<file path="src/rtl/instruction_fetch_pkg.sv">
// Shared definitions for the instruction fetch unit.
// Covers the instruction field layout, the halt opcode, the NOP encoding and the fetch FSM states.
package instruction_fetch_pkg;

  localparam int INSTR_W    = 24;
  localparam int OPCODE_LSB = 18;
  localparam int OPCODE_W   = 6;
  localparam int MODE_LSB   = 16;
  localparam int MODE_W     = 2;
  localparam int REG_LSB    = 12;
  localparam int REG_W      = 4;
  localparam int IMM_LSB    = 0;
  localparam int IMM_W      = 12;

  localparam logic [OPCODE_W-1:0] HALT_OP = 6'b111111;
  localparam logic [INSTR_W-1:0]  NOP     = '0;

  typedef enum logic [1:0] {
    ST_LOAD = 2'd0,
    ST_RUN  = 2'd1,
    ST_HALT = 2'd2
  } fetch_state_e;

endpackage

</file>
<file path="src/rtl/instruction_fetch_instr_mem.sv">
// Instruction memory for the fetch unit.
// It has a synchronous write port and a combinational read port.
module instr_mem #(
  parameter int INSTR_W   = instruction_fetch_pkg::INSTR_W,
  parameter int MEM_DEPTH = 16,
  parameter int ADDR_W    = 4
) (
  input  logic               clk,
  input  logic               we,
  input  logic [ADDR_W-1:0]  waddr,
  input  logic [INSTR_W-1:0] wdata,
  input  logic [ADDR_W-1:0]  raddr,
  output logic [INSTR_W-1:0] rdata
);

  logic [INSTR_W-1:0] mem [MEM_DEPTH];

  always_ff @(posedge clk) begin
    if (we) begin
      mem[waddr] <= wdata;
    end
  end

  assign rdata = mem[raddr];

endmodule

</file>
<file path="src/rtl/instruction_fetch.sv">
// Fetch unit: loads a program in LOAD, streams mem[pc] in RUN, and stops on a halt opcode.
// Memory is deliberately not reset, so a program survives reset and restart.
module instruction_fetch #(
  parameter int INSTR_W   = instruction_fetch_pkg::INSTR_W,
  parameter int MEM_DEPTH = 16,
  parameter int PC_W      = 4,
  parameter logic [instruction_fetch_pkg::OPCODE_W-1:0] HALT_OP = instruction_fetch_pkg::HALT_OP
) (
  input  logic               clk,
  input  logic               rst_n,
  input  logic               load_en,
  input  logic [PC_W-1:0]    load_addr,
  input  logic [INSTR_W-1:0] load_data,
  input  logic               start,
  input  logic               fetch_next,
  input  logic               redirect_valid,
  input  logic [PC_W-1:0]    redirect_pc,
  output logic [INSTR_W-1:0] instruction_out,
  output logic               instr_valid,
  output logic [PC_W-1:0]    pc_out,
  output logic               halted
);
  import instruction_fetch_pkg::*;

  fetch_state_e       state_reg;
  logic [PC_W-1:0]    pc_reg;
  logic [PC_W-1:0]    pc_out_reg;
  logic [INSTR_W-1:0] instr_reg;
  logic               valid_reg;
  logic               halted_reg;
  logic [INSTR_W-1:0] mem_rdata;
  logic               mem_we;
  logic               halt_seen;

  // Writes are only accepted while loading; a start in the same cycle still lets the write land.
  assign mem_we    = load_en && (state_reg == ST_LOAD);
  assign halt_seen = valid_reg && (instr_reg[OPCODE_LSB +: OPCODE_W] == HALT_OP);

  instr_mem #(
    .INSTR_W   (INSTR_W),
    .MEM_DEPTH (MEM_DEPTH),
    .ADDR_W    (PC_W)
  ) u_instr_mem (
    .clk   (clk),
    .we    (mem_we),
    .waddr (load_addr),
    .wdata (load_data),
    .raddr (pc_reg),
    .rdata (mem_rdata)
  );

  always_ff @(posedge clk or negedge rst_n) begin
    if (!rst_n) begin
      state_reg  <= ST_LOAD;
      pc_reg     <= '0;
      pc_out_reg <= '0;
      instr_reg  <= '0;
      valid_reg  <= 1'b0;
      halted_reg <= 1'b0;
    end else begin
      case (state_reg)
        ST_LOAD: begin
          if (start) begin
            state_reg <= ST_RUN;
            pc_reg    <= '0;
          end
        end
        ST_RUN: begin
          // A halt opcode already presented takes priority over any stall or redirect.
          if (halt_seen) begin
            state_reg  <= ST_HALT;
            valid_reg  <= 1'b0;
            halted_reg <= 1'b1;
          end else if (redirect_valid) begin
            pc_reg    <= redirect_pc;
            instr_reg <= INSTR_W'(NOP);
            valid_reg <= 1'b0;
          end else if (!fetch_next) begin
            instr_reg  <= mem_rdata;
            pc_out_reg <= pc_reg;
            valid_reg  <= 1'b1;
            pc_reg     <= pc_reg + PC_W'(1);
          end
        end
        ST_HALT: begin
          if (start) begin
            state_reg  <= ST_RUN;
            pc_reg     <= '0;
            halted_reg <= 1'b0;
          end
        end
        default: state_reg <= ST_LOAD;
      endcase
    end
  end

  assign instruction_out = instr_reg;
  assign instr_valid     = valid_reg;
  assign pc_out          = pc_out_reg;
  assign halted          = halted_reg;

endmodule

</file>
<file path="config.mk">
export PLATFORM = asap7
export DESIGN_NAME = instruction_fetch
export DESIGN_NICKNAME = d
export VERILOG_FILES = /design/src/rtl/instruction_fetch_pkg.sv /design/src/rtl/instruction_fetch_instr_mem.sv /design/src/rtl/instruction_fetch.sv
export SDC_FILE = /design/constraint.sdc
export NUM_CORES = 1
export LEC_CHECK = 0
export BUFFER_PORTS_ARGS = -buffer_cell BUFx2_ASAP7_75t_R
export CAP_MARGIN = 20
export CORE_ASPECT_RATIO = 1.4
export CORE_MARGIN = 1
export CORE_UTILIZATION = 55
export CORNER = BC
export DETAILED_ROUTE_END_ITERATION = 7
export MAX_ROUTING_LAYER = M5
export PLACE_DENSITY = 0.74
export SETUP_SLACK_MARGIN = 2.0
export SLEW_MARGIN = 40
export SYNTH_ARGS = -nofsm -noshare
export SYNTH_HDL_FRONTEND = slang
export SYNTH_HIERARCHICAL = 1
export SYNTH_MINIMUM_KEEP_SIZE = 0
export SYNTH_SLANG_ARGS = --single-unit
</file>
<file path="constraint.sdc">
# times in ps, capacitances in fF
create_clock -name clk -period 260 [get_ports clk]
set_clock_uncertainty 5 [all_clocks]
set_input_delay 0 -clock clk [delete_from_list [all_inputs] [get_ports clk]]
set_output_delay 0 -clock clk [all_outputs]
set_load 0.5 [all_outputs]
</file>
<file path="asap7_excerpts/config.mk">
# From asap7/config.mk (excerpt)
# The design's config.mk overrides what is set with ?=.
export DONT_USE_CELLS          = *x1p*_ASAP7* *xp*_ASAP7*
export DONT_USE_CELLS          += SDF* ICG*
export IO_PLACER_H             ?= M4
export IO_PLACER_V             ?= M5
export PLACE_DENSITY ?= 0.60
export MIN_ROUTING_LAYER       ?= M2
export MIN_CLK_ROUTING_LAYER   ?= M4
export MAX_ROUTING_LAYER       ?= M7
</file>
<file path="asap7_excerpts/tech.lef">
# From asap7/lef/asap7_tech_1x_201209.lef (excerpt)
LAYER M2
  TYPE ROUTING ;
  DIRECTION HORIZONTAL ;
  WIDTH 0.018 ;
  PITCH 0.045 0.036 ;
END M2
LAYER M3
  TYPE ROUTING ;
  DIRECTION VERTICAL ;
  PITCH 0.036 ;
  WIDTH 0.018 ;
END M3
LAYER M4
  TYPE ROUTING ;
  DIRECTION HORIZONTAL ;
  PITCH 0.048 ;
  WIDTH 0.024 ;
END M4
LAYER M5
  TYPE ROUTING ;
  DIRECTION VERTICAL ;
  PITCH 0.048 ;
  WIDTH 0.024 ;
END M5
LAYER M6
  TYPE ROUTING ;
  DIRECTION HORIZONTAL ;
  PITCH 0.064 ;
  WIDTH 0.032 ;
END M6
LAYER M7
  TYPE ROUTING ;
  DIRECTION VERTICAL ;
  PITCH 0.064 ;
  WIDTH 0.032 ;
  TYPE ROUTING ;
  DIRECTION VERTICAL ;
END M7
# From asap7/lef/asap7sc7p5t_28_R_1x_220121a.lef (excerpt)
SITE asap7sc7p5t
  CLASS CORE ;
  SIZE 0.054 BY 0.270 ;
END asap7sc7p5t
</file>
<file path="asap7_excerpts/setRC.tcl">
# From asap7/setRC.tcl (excerpt)
# kohm/um and fF/um, for estimates until the routed wires are extracted.
set_layer_rc -layer M2 -resistance 4.62311E-02 -capacitance 1.84542E-01
set_layer_rc -layer M3 -resistance 3.63251E-02 -capacitance 1.53955E-01
set_layer_rc -layer M4 -resistance 2.03083E-02 -capacitance 1.89434E-01
set_layer_rc -layer M5 -resistance 1.93005E-02 -capacitance 1.71593E-01
set_layer_rc -layer M6 -resistance 1.18619E-02 -capacitance 1.76146E-01
set_layer_rc -layer M7 -resistance 1.25311E-02 -capacitance 1.47030E-01
set_wire_rc -signal -resistance 3.23151E-02 -capacitance 1.73323E-01
set_wire_rc -clock -resistance 5.13971E-02 -capacitance 1.44549E-01
</file>
<file path="asap7_excerpts/cells.lib">
/* Excerpt of the cell library that the flow read, with its values unchanged. It holds, for a
   selection of cell families, the type with the most instances after synthesis (run 1). Some cells
   of the worst setup path after layout (run 1) are included. Delay tables are given for some arcs
   of that path, cut to the rows and columns near its slews and loads. Where several tables fit an
   arc's edges, the slowest sets its delay; tables that set no delay on this path are left out. All
   files have the units and conditions of the first. Other cells, attributes and tables are omitted.
   */
/* asap7/lib/NLDM/asap7sc7p5t_INVBUF_RVT_FF_nldm_220122.lib.gz */
library (asap7sc7p5t_INVBUF_RVT_FF_nldm_211120) {
  delay_model : table_lookup;
  capacitive_load_unit (1,ff);
  leakage_power_unit : "1pW";
  time_unit : "1ps";
  voltage_unit : "1V";
  nom_temperature : 0;
  nom_voltage : 0.77;
  operating_conditions (PVT_0P77V_0C) {
    process : 1;
    temperature : 0;
    voltage : 0.77;
  }
  lu_table_template (delay_template_7x7_x1) {
    variable_1 : input_net_transition;
    variable_2 : total_output_net_capacitance;
  }
  cell (BUFx2_ASAP7_75t_R) {
    area : 0.0729;
    pin (Y) {
      direction : output;
      function : "A";
      timing () {
        related_pin : "A";
        timing_sense : positive_unate;
        timing_type : combinational;
        cell_rise (delay_template_7x7_x1) {
          index_1 ("5, 10");
          index_2 ("1.44, 2.88, 5.76");
          values ( \
            "12.833, 15.1458, 19.2469", \
            "14.375, 16.6819, 20.7855" \
          );
        }
      }
    }
    pin (A) {
      direction : input;
      capacitance : 0.577042;
      rise_capacitance : 0.577042;
      fall_capacitance : 0.576706;
    }
  }
  cell (INVx1_ASAP7_75t_R) {
    area : 0.04374;
    leakage_power () {
      value : 32.6162;
    }
    pin (Y) {
      direction : output;
      function : "!A";
      timing () {
        related_pin : "A";
        timing_sense : negative_unate;
        timing_type : combinational;
        cell_fall (delay_template_7x7_x1) {
          index_1 ("40, 80");
          index_2 ("1.44, 2.88");
          values ( \
            "13.0167, 18.6943", \
            "16.525, 24.021" \
          );
        }
      }
    }
    pin (A) {
      direction : input;
      capacitance : 0.683716;
      rise_capacitance : 0.683678;
      fall_capacitance : 0.683716;
    }
  }
}
/* asap7/lib/NLDM/asap7sc7p5t_OA_RVT_FF_nldm_211120.lib.gz */
library (asap7sc7p5t_OA_RVT_FF_nldm_211120) {
  lu_table_template (delay_template_7x7_x1) {
    variable_1 : input_net_transition;
    variable_2 : total_output_net_capacitance;
  }
  cell (OA211x2_ASAP7_75t_R) {
    area : 0.11664;
    leakage_power () {
      value : 109.87;
    }
    pin (Y) {
      direction : output;
      function : "(A1 * B * C) + (A2 * B * C)";
    }
    pin (A1) {
      direction : input;
      capacitance : 0.541166;
      rise_capacitance : 0.536639;
      fall_capacitance : 0.541166;
    }
    pin (A2) {
      direction : input;
      capacitance : 0.570419;
      rise_capacitance : 0.570067;
      fall_capacitance : 0.570419;
    }
    pin (B) {
      direction : input;
      capacitance : 0.437017;
      rise_capacitance : 0.437017;
      fall_capacitance : 0.430291;
    }
    pin (C) {
      direction : input;
      capacitance : 0.447261;
      rise_capacitance : 0.447261;
      fall_capacitance : 0.439142;
    }
  }
  cell (OA21x2_ASAP7_75t_R) {
    area : 0.10206;
    pin (Y) {
      direction : output;
      function : "(A1 * B) + (A2 * B)";
      timing () {
        related_pin : "B";
        timing_sense : positive_unate;
        timing_type : combinational;
        when : "(A1 * !A2)";
        cell_rise (delay_template_7x7_x1) {
          index_1 ("10, 20");
          index_2 ("1.44, 2.88");
          values ( \
            "17.1387, 19.688", \
            "18.9316, 21.4773" \
          );
        }
      }
    }
    pin (A1) {
      direction : input;
      capacitance : 0.618357;
      rise_capacitance : 0.61012;
      fall_capacitance : 0.618357;
    }
    pin (A2) {
      direction : input;
      capacitance : 0.64849;
      rise_capacitance : 0.64849;
      fall_capacitance : 0.648421;
    }
    pin (B) {
      direction : input;
      capacitance : 0.636321;
      rise_capacitance : 0.636321;
      fall_capacitance : 0.629252;
    }
  }
}
/* asap7/lib/NLDM/asap7sc7p5t_SIMPLE_RVT_FF_nldm_211120.lib.gz */
library (asap7sc7p5t_SIMPLE_RVT_FF_nldm_250407) {
  lu_table_template (delay_template_7x7) {
    variable_1 : input_net_transition;
    variable_2 : total_output_net_capacitance;
  }
  cell (AND3x1_ASAP7_75t_R) {
    area : 0.08748;
    pin (Y) {
      direction : output;
      function : "(A * B * C)";
      timing () {
        related_pin : "A";
        timing_sense : positive_unate;
        timing_type : combinational;
        cell_rise (delay_template_7x7) {
          index_1 ("20, 40");
          index_2 ("5.76, 11.52, 23.04");
          values ( \
            "34.9106, 50.1874, 80.3965", \
            "38.6268, 53.9673, 84.1819" \
          );
        }
      }
    }
    pin (A) {
      direction : input;
      capacitance : 0.653322;
      rise_capacitance : 0.652422;
      fall_capacitance : 0.653322;
    }
    pin (B) {
      direction : input;
      capacitance : 0.612447;
      rise_capacitance : 0.612447;
      fall_capacitance : 0.601276;
    }
    pin (C) {
      direction : input;
      capacitance : 0.645417;
      rise_capacitance : 0.645417;
      fall_capacitance : 0.633478;
    }
  }
  cell (NAND2x1_ASAP7_75t_R) {
    area : 0.08748;
    cell_leakage_power : 73.0228;
    leakage_power () {
      value : 73.0228;
    }
    pin (Y) {
      direction : output;
      function : "(!A) + (!B)";
      timing () {
        related_pin : "B";
        timing_sense : negative_unate;
        timing_type : combinational;
        cell_rise (delay_template_7x7) {
          index_1 ("40, 80");
          index_2 ("0.72, 1.44");
          values ( \
            "13.3297, 16.99", \
            "18.2496, 23.0692" \
          );
        }
      }
    }
    pin (A) {
      direction : input;
      capacitance : 1.07898;
      rise_capacitance : 1.07898;
      fall_capacitance : 1.04531;
    }
    pin (B) {
      direction : input;
      capacitance : 1.08055;
      rise_capacitance : 1.07894;
      fall_capacitance : 1.08055;
    }
  }
  cell (NOR2x1_ASAP7_75t_R) {
    area : 0.08748;
    cell_leakage_power : 45.8729;
    leakage_power () {
      value : 45.8729;
    }
    pin (Y) {
      direction : output;
      function : "(!A * !B)";
    }
    pin (A) {
      direction : input;
      capacitance : 1.08944;
      rise_capacitance : 1.05275;
      fall_capacitance : 1.08944;
    }
    pin (B) {
      direction : input;
      capacitance : 1.10419;
      rise_capacitance : 1.10419;
      fall_capacitance : 1.10223;
    }
  }
  cell (OR5x1_ASAP7_75t_R) {
    area : 0.11664;
    pin (Y) {
      direction : output;
      function : "(A) + (B) + (C) + (D) + (E)";
      timing () {
        related_pin : "C";
        timing_sense : positive_unate;
        timing_type : combinational;
        cell_fall (delay_template_7x7) {
          index_1 ("20, 40");
          index_2 ("0.72, 1.44, 2.88");
          values ( \
            "32.4741, 35.6496, 40.7989", \
            "35.7405, 38.9704, 44.1566" \
          );
        }
      }
    }
    pin (A) {
      direction : input;
      capacitance : 0.56734;
      rise_capacitance : 0.56734;
      fall_capacitance : 0.565436;
    }
    pin (B) {
      direction : input;
      capacitance : 0.522478;
      rise_capacitance : 0.511084;
      fall_capacitance : 0.522478;
    }
    pin (C) {
      direction : input;
      capacitance : 0.520474;
      rise_capacitance : 0.508527;
      fall_capacitance : 0.520474;
    }
    pin (D) {
      direction : input;
      capacitance : 0.52088;
      rise_capacitance : 0.508005;
      fall_capacitance : 0.52088;
    }
    pin (E) {
      direction : input;
      capacitance : 0.561649;
      rise_capacitance : 0.547954;
      fall_capacitance : 0.561649;
    }
  }
}
/* asap7/lib/NLDM/asap7sc7p5t_SEQ_RVT_FF_nldm_220123.lib */
library (asap7sc7p5t_SEQ_RVT_FF_nldm_220123) {
  cell (DFFHQNx1_ASAP7_75t_R) {
    area : 0.2916;
    leakage_power () {
      value : 150.698;
    }
    pin (QN) {
      direction : output;
      function : "IQN";
    }
    pin (CLK) {
      direction : input;
      capacitance : 0.52201;
      rise_capacitance : 0.517449;
      fall_capacitance : 0.52201;
    }
    pin (D) {
      direction : input;
      capacitance : 0.62135;
      rise_capacitance : 0.62135;
      fall_capacitance : 0.619256;
    }
    ff (IQN,IQNN) {
      clocked_on : "CLK";
      next_state : "!D";
    }
  }
}
</file>
== Cells and area after synthesis (run 1), for the excerpt's cell types ==
{| class="wikitable"
|+ Cells by type
! cell type !! count !! area of all instances (sq um)
|-
| NAND2x1 || 392 || 34.292
|-
| DFFHQNx1 || 384 || 111.974
|-
| INVx1 || 236 || 10.323
|-
| OA211x2 || 196 || 22.861
|-
| NOR2x1 || 195 || 17.059
|-
| OA21x2 || 194 || 19.800
|-
| BUFx2 || 108 || 7.873
|-
| AND3x1 || 10 || 0.875
|-
| OR5x1 || 3 || 0.350
|-
| types not in the excerpt (28) || 447 || 56.775
|-
| total || 2,165 || 282.181
|}

== Cell delays on the worst setup path of the routed design (run 1) ==
With extracted wires. A load is pins plus wire; the timer also models wire resistance, so a delay can differ from the table's value at that load.

* Path kind: flip-flop to flip-flop
* Clock arrival at the launching flip-flop: 68.2 ps

{| class="wikitable"
|+ Arcs
! cell type !! timing arc !! edge in and out !! wire delay to the input (ps) !! slew at the input (ps) !! fanout !! load (fF) !! arc delay (ps)
|-
| DFFASRHQNx1 || CLK -> QN || rise -> rise || 0.0 || 14.0 || 6 || 3.93 || 52.3
|-
| AND3x1 || A -> Y || rise -> rise || 0.4 || 34.5 || 7 || 6.67 || 38.5
|-
| INVx1 || A -> Y || rise -> fall || 2.8 || 47.1 || 4 || 2.58 || 18.3
|-
| OR5x1 || C -> Y || fall -> fall || 0.1 || 23.5 || 2 || 2.09 || 38.5
|-
| BUFx6f || A -> Y || fall -> fall || 0.1 || 19.1 || 28 || 31.84 || 22.5
|-
| NAND2x1 || B -> Y || fall -> rise || 17.1 || 61.0 || 1 || 0.70 || 15.8
|-
| OA21x2 || B -> Y || rise -> rise || 0.1 || 17.2 || 1 || 0.61 || 16.9
|-
| BUFx2 || A -> Y || rise -> rise || 0.0 || 7.7 || 1 || 0.69 || 12.5
|}

* Arrival: 304.3 ps
* Required time: 314.2 ps
* Path slack: 9.9 ps

==> impl_metrics.toml, run 1 <==
[outcome]
status = "finished, final reports clean"

[synthesis]
synth-xor-area-share = 0.000568
synth_area_um2 = 282
synth-simple-area-share = 0.208
netlist.area_leader.share = 0.397
synth_comb_area_leader = "compound AO/OA/AOI/OAI gates"
synthCells = 2165
synthTopCellsByArea = "DFFHQNx1 40%, NAND2x1 12%, OA211x2 8.1%"
synth-adder-area-share = 0
synth_cell_types = 37
syn_area_per_cell_um2 = 0.130
synth_top_area_cell = "DFFHQNx1"
ys.warnings.count = 33
yosysSeqAreaShare = 0.445
synth_compound_area_frac = 0.252
yosys_register_bits = 420

[finish]
seq_area_um2 = 126
largest_register = "u_instr_mem/mem"
multiInputGateArea_um2 = 130
stdcell_count = 2564
num-fill-cells = 2627
antenna_cells = 0
drive_gt1_frac = 0.355
design_area_um2 = 308
largest_register_ffs = 384
fin_util = 0.609
syn2layout_area_growth_pct = 9.10
nets = 2392

[detailed_routing]
dr.pass1.iters = 4
wl_mm = 6.23
wl_m2_mm = 2.18
drc = 0
m4_wirelength_um = 518
vias_per_cell = 7.49
wl_m3_mm = 3.29
routedWlPerCell_um = 2.43
drt-initial-drc-count = 586
ant_nets = 0
vias = 19200

[floorplanning]
die_area_um2 = 609
die_w_um = 21.1
num_rows = 98
ios = 68
fp.dieH_um = 28.8
initial_utilization = 0.558
coreArea_um2 = 506

[sta]
fin_hold_ws_ps = 2.73
worst_pin_slew_ps = 156
fin_crit_sh = 0.962
maxSlewHeadroom = 0.512
max_freq_mhz = 4000
rsz0062_at_grt = "no"
setup_viol = 0
post-route-min-period_ps = 250
slew_violations = 0
fin_tns_setup_ps = 0
hold_viol_final = 0

[global_routing]
grtUsageTotal = 0.158
grt_pass1_wl_mm = 9.44
grt_max_degree = 65
grt_pass1_vias = 17700
grt.overflow.total = 0

[cts]
cts_tree = "done"
clk_latency_ps = 72
clkSinkCount = 420
clockBufferDepth = 3
cts_root_buffer = "BUFx8"
numCtsBuffers = 21
htree_num_levels = 1
path_clk_slew_ps = 20
cts_resized = 0

[setup_path]
start_kind = "register"
critPathLaunch = "state_reg[1]"
crit_type = "reg -> reg"
rrSetupSlack_ps = 10
endpoint_kind = "register"
r2r-start = "state_reg[1]"
cp_data_required_time_ps = 314
arrival_ps = 304
worstPathMaxFanout = 28

[job]
drv_cap = 0

[hold_path]
hold_path.class = "in -> reg"
hold_start = "load_data[17]"

[pwr]
leakage_nw = 192
vdd_drop_max_uv = 8800
p_per_area_nw_per_um2 = 27900

[place]
dp.cells = 2354
dp.final_hpwl_mm = 3.85
globalplace.congestion = 0.622
portBuffers = 67
placed_area_um2 = 287
[per-stage QoR]
stage	power, W	setup slack [ps]
2_1_floorplan	0.00659	28.2
3_3_place_gp	0.00691	26.4
3_5_place_dp	0.00694	24.4
4_1_cts	0.00859	14.2
5_1_grt	0.00881	4.22
6_report	0.00858	9.91
[layout by cell type, fill, tap and decap left out, types with 2 or more instances in the layout]
master	count
NAND2x1	392
DFFHQNx1	384
BUFx2	246
INVx1	234
OA211x2	196
NOR2x1	195
AO21x1	194
OA21x2	194
BUFx3	51
OA33x2	48
DFFASRHQNx1	36
TIEHIx1	36
BUFx6f	27
AND2x4	24
BUFx16f	18
AO32x1	17
AND3x1	10
AO32x2	8
OR4x1	5
OR3x1	5
AOI21x1	5
INVx3	4
INVx2	3
AND2x2	3
OR2x2	3
BUFx8	3
OR5x1	3
AND5x1	3
NAND2x2	2
OAI21x1	2
AOI22x1	2
INVx5	2
BUFx4f	2
[routing by layer]
| metal | GRT usage | share of wire |
|---|---|---|
| M2 | 0.259 | 0.35 |
| M3 | 0.277 | 0.53 |
| M4 | 0.0136 | 0.083 |
| M5 | 0.0332 | 0.039 |
| M6 | - | 0 |
| M7 | - | 0 |
[cell usage after synthesis, drive strengths merged]
cell / number
OA211: 196
TIEHI: 1
AND5: 3
AOI21: 5
OR2: 4
BUF: 188
DFFHQN: 384
OAI21: 2
XNOR2: 1
NAND2: 394
AND3: 10
OA33: 48
AND2: 27
OR3: 6
OAI22: 1
AOI22: 2
NOR2: 195
AO21: 194
AND4: 1
OR5: 3
DFFASRHQN: 36
AO221: 1
INV: 238
AO32: 25
OR4: 5
OA21: 194
NAND3: 1
[final cells by class]
| type | instances | area share |
|---|---|---|
| clock buffer | 30 | 0.0230 |
| clock inverter | 7 | 0.00365 |
| inverter | 238 | 0.0340 |
| multi-input combinational | 1318 | 0.422 |
| sequential | 420 | 0.408 |
| tap | 196 | 0.0186 |
| tie | 36 | 0.00511 |
| timing repair buffer | 319 | 0.0855 |
[worst max-delay path: stages (launching register included)]
cell,delay (ps)
DFFASRHQNx1,52
AND3x1,39
INVx1,18
OR5x1,39
BUFx6f,22
NAND2x1,16
OA21x2,17
BUFx2,12
[power by group]
group | internal [W] | total (W) | switching [W]
Combinational | 0.00175 | 0.00311 | 0.00136
Sequential | 0.00341 | 0.00386 | 0.000450
Clock | 0.000766 | 0.00162 | 0.000849
[path summary, 6_finish.rpt]
kind	endpoint	cells after the start
max	u_instr_mem/mem[4][5]	7
min	u_instr_mem/mem[12][17]	6
max reg2reg	u_instr_mem/mem[4][5]	7
min reg2reg	pc_out[3]	1
max in group asynchronous	instruction_out[8]	6
min in group asynchronous	instr_valid	6
[logic make-up (layout without fill, tap and decap cells)]
group | after synthesis | after routing
AOI/OAI and AO/OA | 668 | 668
and+or+nand+nor | 649 | 649
buffers and inverters | 426 | 594
DFF | 420 | 420
other | 1 | 36
xor gates and xnor gates | 1 | 1
[repair_timing]
item | 4_1_cts | 5_1_grt
setup buffers | 0 | 0
endpoints found under the hold margin | 454 | 0
hold buffers | 173 | 0
Power figures use the tool's default switching activity.
==> run 2: changes to the inputs <==
--- a/config.mk
+++ b/config.mk
@@ -8,7 +8,7 @@
 export BUFFER_PORTS_ARGS = -buffer_cell BUFx2_ASAP7_75t_R
 export CAP_MARGIN = 20
 export CORE_ASPECT_RATIO = 1.4
-export CORE_MARGIN = 1
+export CORE_MARGIN = 1.2
 export CORE_UTILIZATION = 55
 export CORNER = BC
 export DETAILED_ROUTE_END_ITERATION = 7
@@ -18,6 +18,4 @@
 export SLEW_MARGIN = 40
 export SYNTH_ARGS = -nofsm -noshare
 export SYNTH_HDL_FRONTEND = slang
-export SYNTH_HIERARCHICAL = 1
-export SYNTH_MINIMUM_KEEP_SIZE = 0
 export SYNTH_SLANG_ARGS = --single-unit
==> run 2 against run 1 <==
Net effect: routed wire length rose by 1.2%; first-iteration DRC count shrank 9.0%; power decreased by 12%; global-route usage hardly changed; count of clock-buffer cells in the layout up 3; combinational power is 30% lower; critical path depth stayed put; critical endpoint is now u_instr_mem.mem[14][14]; largest power group unchanged.
==> impl_metrics.toml, run 2 <==
[detailed_routing]
wl_m2_mm = 2.27
wl_m3_mm = 3.32
drt-initial-drc-count = 533
routedWlPerCell_um = 2.52
m4_wirelength_um = 609
vias_per_cell = 7.61
drc = 0
dr.pass1.iters = 6
vias = 19100
wl_mm = 6.31
ant_nets = 0

[pwr]
p_switching_w = 0.00224
intPower_w = 0.00533
vdd_drop_max_uv = 8160
switching_share = 0.296
leakage_nw = 186
fin_total_pwr_w = 0.00756
clkPwrFrac = 0.231
p_per_area_nw_per_um2 = 25100
power_frac_seq = 0.482
pwr-share-comb = 0.287

[global_routing]
grtUsageTotal = 0.158
grt.overflow.total = 0
grt_pass1_vias = 17400
grt_pass1_wl_mm = 9.53
grt_max_degree = 55

[finish]
seq_area_um2 = 126
largest_register = "u_instr_mem.mem"
multiInputGateArea_um2 = 127
drive_gt1_frac = 0.264
final_cell_mix = "384 x DFFHQNx1, 338 x NAND2x1, 325 x AO21x1"
num-fill-cells = 2550
largest_register_ffs = 384
antenna_cells = 0
nets = 2336
mostFrequentLayoutCell = "DFFHQNx1"
syn2layout_area_growth_pct = 9.16

[cts]
clkSinkCount = 420
cts_resized = 0
clk_latency_ps = 70
cts_tree = "done"
numCtsBuffers = 21
path_clk_slew_ps = 20
cts_root_buffer = "BUFx8"
htree_num_levels = 1
clockBufferDepth = 3

[synthesis]
yosysSeqAreaShare = 0.455
synth_common_cells = "384 x DFFHQNx1, 338 x NAND2x1, 325 x AO21x1"
synth_area_um2 = 276
netlist.area_leader.share = 0.406
synthTopCellsByArea = "DFFHQNx1 41%, NAND2x1 11%, AO21x1 10%"
ys.flop_type = "DFFHQNx1"
synthCells = 2115
synth_cell_types = 34
syn_area_per_cell_um2 = 0.131
synth.most_common_cell = "DFFHQNx1"
yosys_register_bits = 420
synth_top_area_cell = "DFFHQNx1"
ys.warnings.count = 1
async_reset_ff_frac = 0.0857

[hold_path]
hold_path.class = "in -> reg"

[sta]
slew_violations = 0
setup_viol = 0
rsz0062_at_grt = "no"
post-route-min-period_ps = 246
max_freq_mhz = 4060
worst_pin_slew_ps = 163
maxSlewHeadroom = 0.492
hold_viol_final = 0
fin_crit_sh = 0.948
fin_tns_setup_ps = 0

[setup_path]
start_kind = "register"
worstPathMaxFanout = 18
worstPathCellList = "AND5x1 > BUFx2 > AND3x1 > BUFx6f > NOR2x1 > AO21x1 > BUFx2"
cp_slowest_cell = "DFFASRHQNx1"
crit_type = "reg -> reg"
cp_data_required_time_ps = 320
arrival_ps = 306
crit_path_frequent_cell = "BUFx2"
slowest_delay_ps = 62
endpoint_kind = "register"

[outcome]
status = "finished, final reports clean"

[floorplanning]
ios = 68
initial_utilization = 0.559
die_w_um = 21.3
die_area_um2 = 617
num_rows = 97
fp.dieH_um = 28.9
coreArea_um2 = 494

[job]
drv_cap = 0

[place]
globalplace.congestion = 0.617
portBuffers = 67
dp.final_hpwl_mm = 3.90
==> run 2: cell count changes in the layout (fill, tap and decap cells not counted), sizes merged, moves of 16 or more <==
cell and change:
AO21 +131, AO221 +18, AO32 -16, AO33 +33, BUF -16, INV -70, NAND2 -56, NOR2 +124
OA21 -100, OA211 -72, OA33 -48, OR4 +21
==> run 2: cell families (layout without fill, tap and decap cells) <==
group,after synthesis,in the layout,share of synthesized area
and+or+nand+nor,739,739,0.237
DFF,420,420,0.455
AOI/OAI and AO/OA,609,609,0.224
other,1,36,0.000158
buffers and inverters,346,508,0.0839
==> run 2: worst max-delay path, delay by kind of cell, from the launching register on <==
| kind | cells | cell delay, ps |
|---|---|---|
| AND/OR/NAND/NOR | 3 | 93 |
| flip-flops | 1 | 62 |
| buffers and inverters | 3 | 57 |
| AO/OA/AOI/OAI | 1 | 16 |
==> run 2: per-stage QoR <==
stage | utilization | cell area [µm²] | setup WS, ps | instances | hold slack, ps
5_1_grt | 0.610 | 301 | 8.09 | 2506 | 0.419
3_5_place_dp | 0.566 | 279 | 31.1 | 2294 | 15.5
6_report | 0.610 | 301 | 13.6 | 2506 | 2.81
3_3_place_gp | 0.566 | 279 | 33.1 | 2294 | 14.9
4_1_cts | 0.610 | 301 | 14.9 | 2506 | 0.986
2_1_floorplan | - | 278 | 58.2 | 2150 | -21.9
==> run 2: path summary, 6_finish.rpt <==
| check | from | endpoint | slack [ps] | cells after the start |
|---|---|---|---|---|
| min | load_data[7] | u_instr_mem.mem[15][7] | 3 | 6 |
| max reg2reg | state_reg[1] | u_instr_mem.mem[14][14] | 14 | 7 |
| min in group asynchronous | rst_n | instruction_out[6] | 8 | 6 |
| max in group asynchronous | rst_n | instruction_out[1] | 198 | 6 |
| min reg2reg | u_instr_mem.mem[4][5] | u_instr_mem.mem[4][5] | 40 | 2 |
| max | state_reg[1] | u_instr_mem.mem[14][14] | 14 | 7 |
==> run 2: power by group through the flow <==
stage          registers (W)  logic, W  clock network (W)
2_1_floorplan        0.00369   0.00184                  0
6_report             0.00364   0.00217            0.00175
4_1_cts              0.00365   0.00216            0.00175
3_3_place_gp         0.00372   0.00205                  0
3_5_place_dp         0.00372   0.00207                  0
5_1_grt              0.00367   0.00227            0.00181
==> run 2: per-layer routing <==
| layer | GRT usage | vias up | share of wire |
|---|---|---|---|
| M5 | 0.0171 | 0 | 0.018 |
| M6 | - | 0 | 0 |
| M4 | 0.0214 | 90 | 0.096 |
| M7 | - | - | 0 |
| M2 | 0.272 | 10500 | 0.36 |
| M3 | 0.272 | 1093 | 0.53 |
| M1 | - | 7336 | - |
==> run 2: layout make-up <==
class / count / area share
Multi-Input combinational cell: 1348 / 0.422
Sequential cell: 420 / 0.417
Timing Repair Buffer: 300 / 0.0814
Clock buffer: 33 / 0.0275
Inverter: 171 / 0.0252
Tap cell: 194 / 0.0188
Tie cell: 36 / 0.00523
Clock inverter: 4 / 0.00281
==> run 2: repair_timing <==
action	in CTS	in global routing
setup buffers	0	0
hold buffers	175	0
hold endpoints to repair	454	0
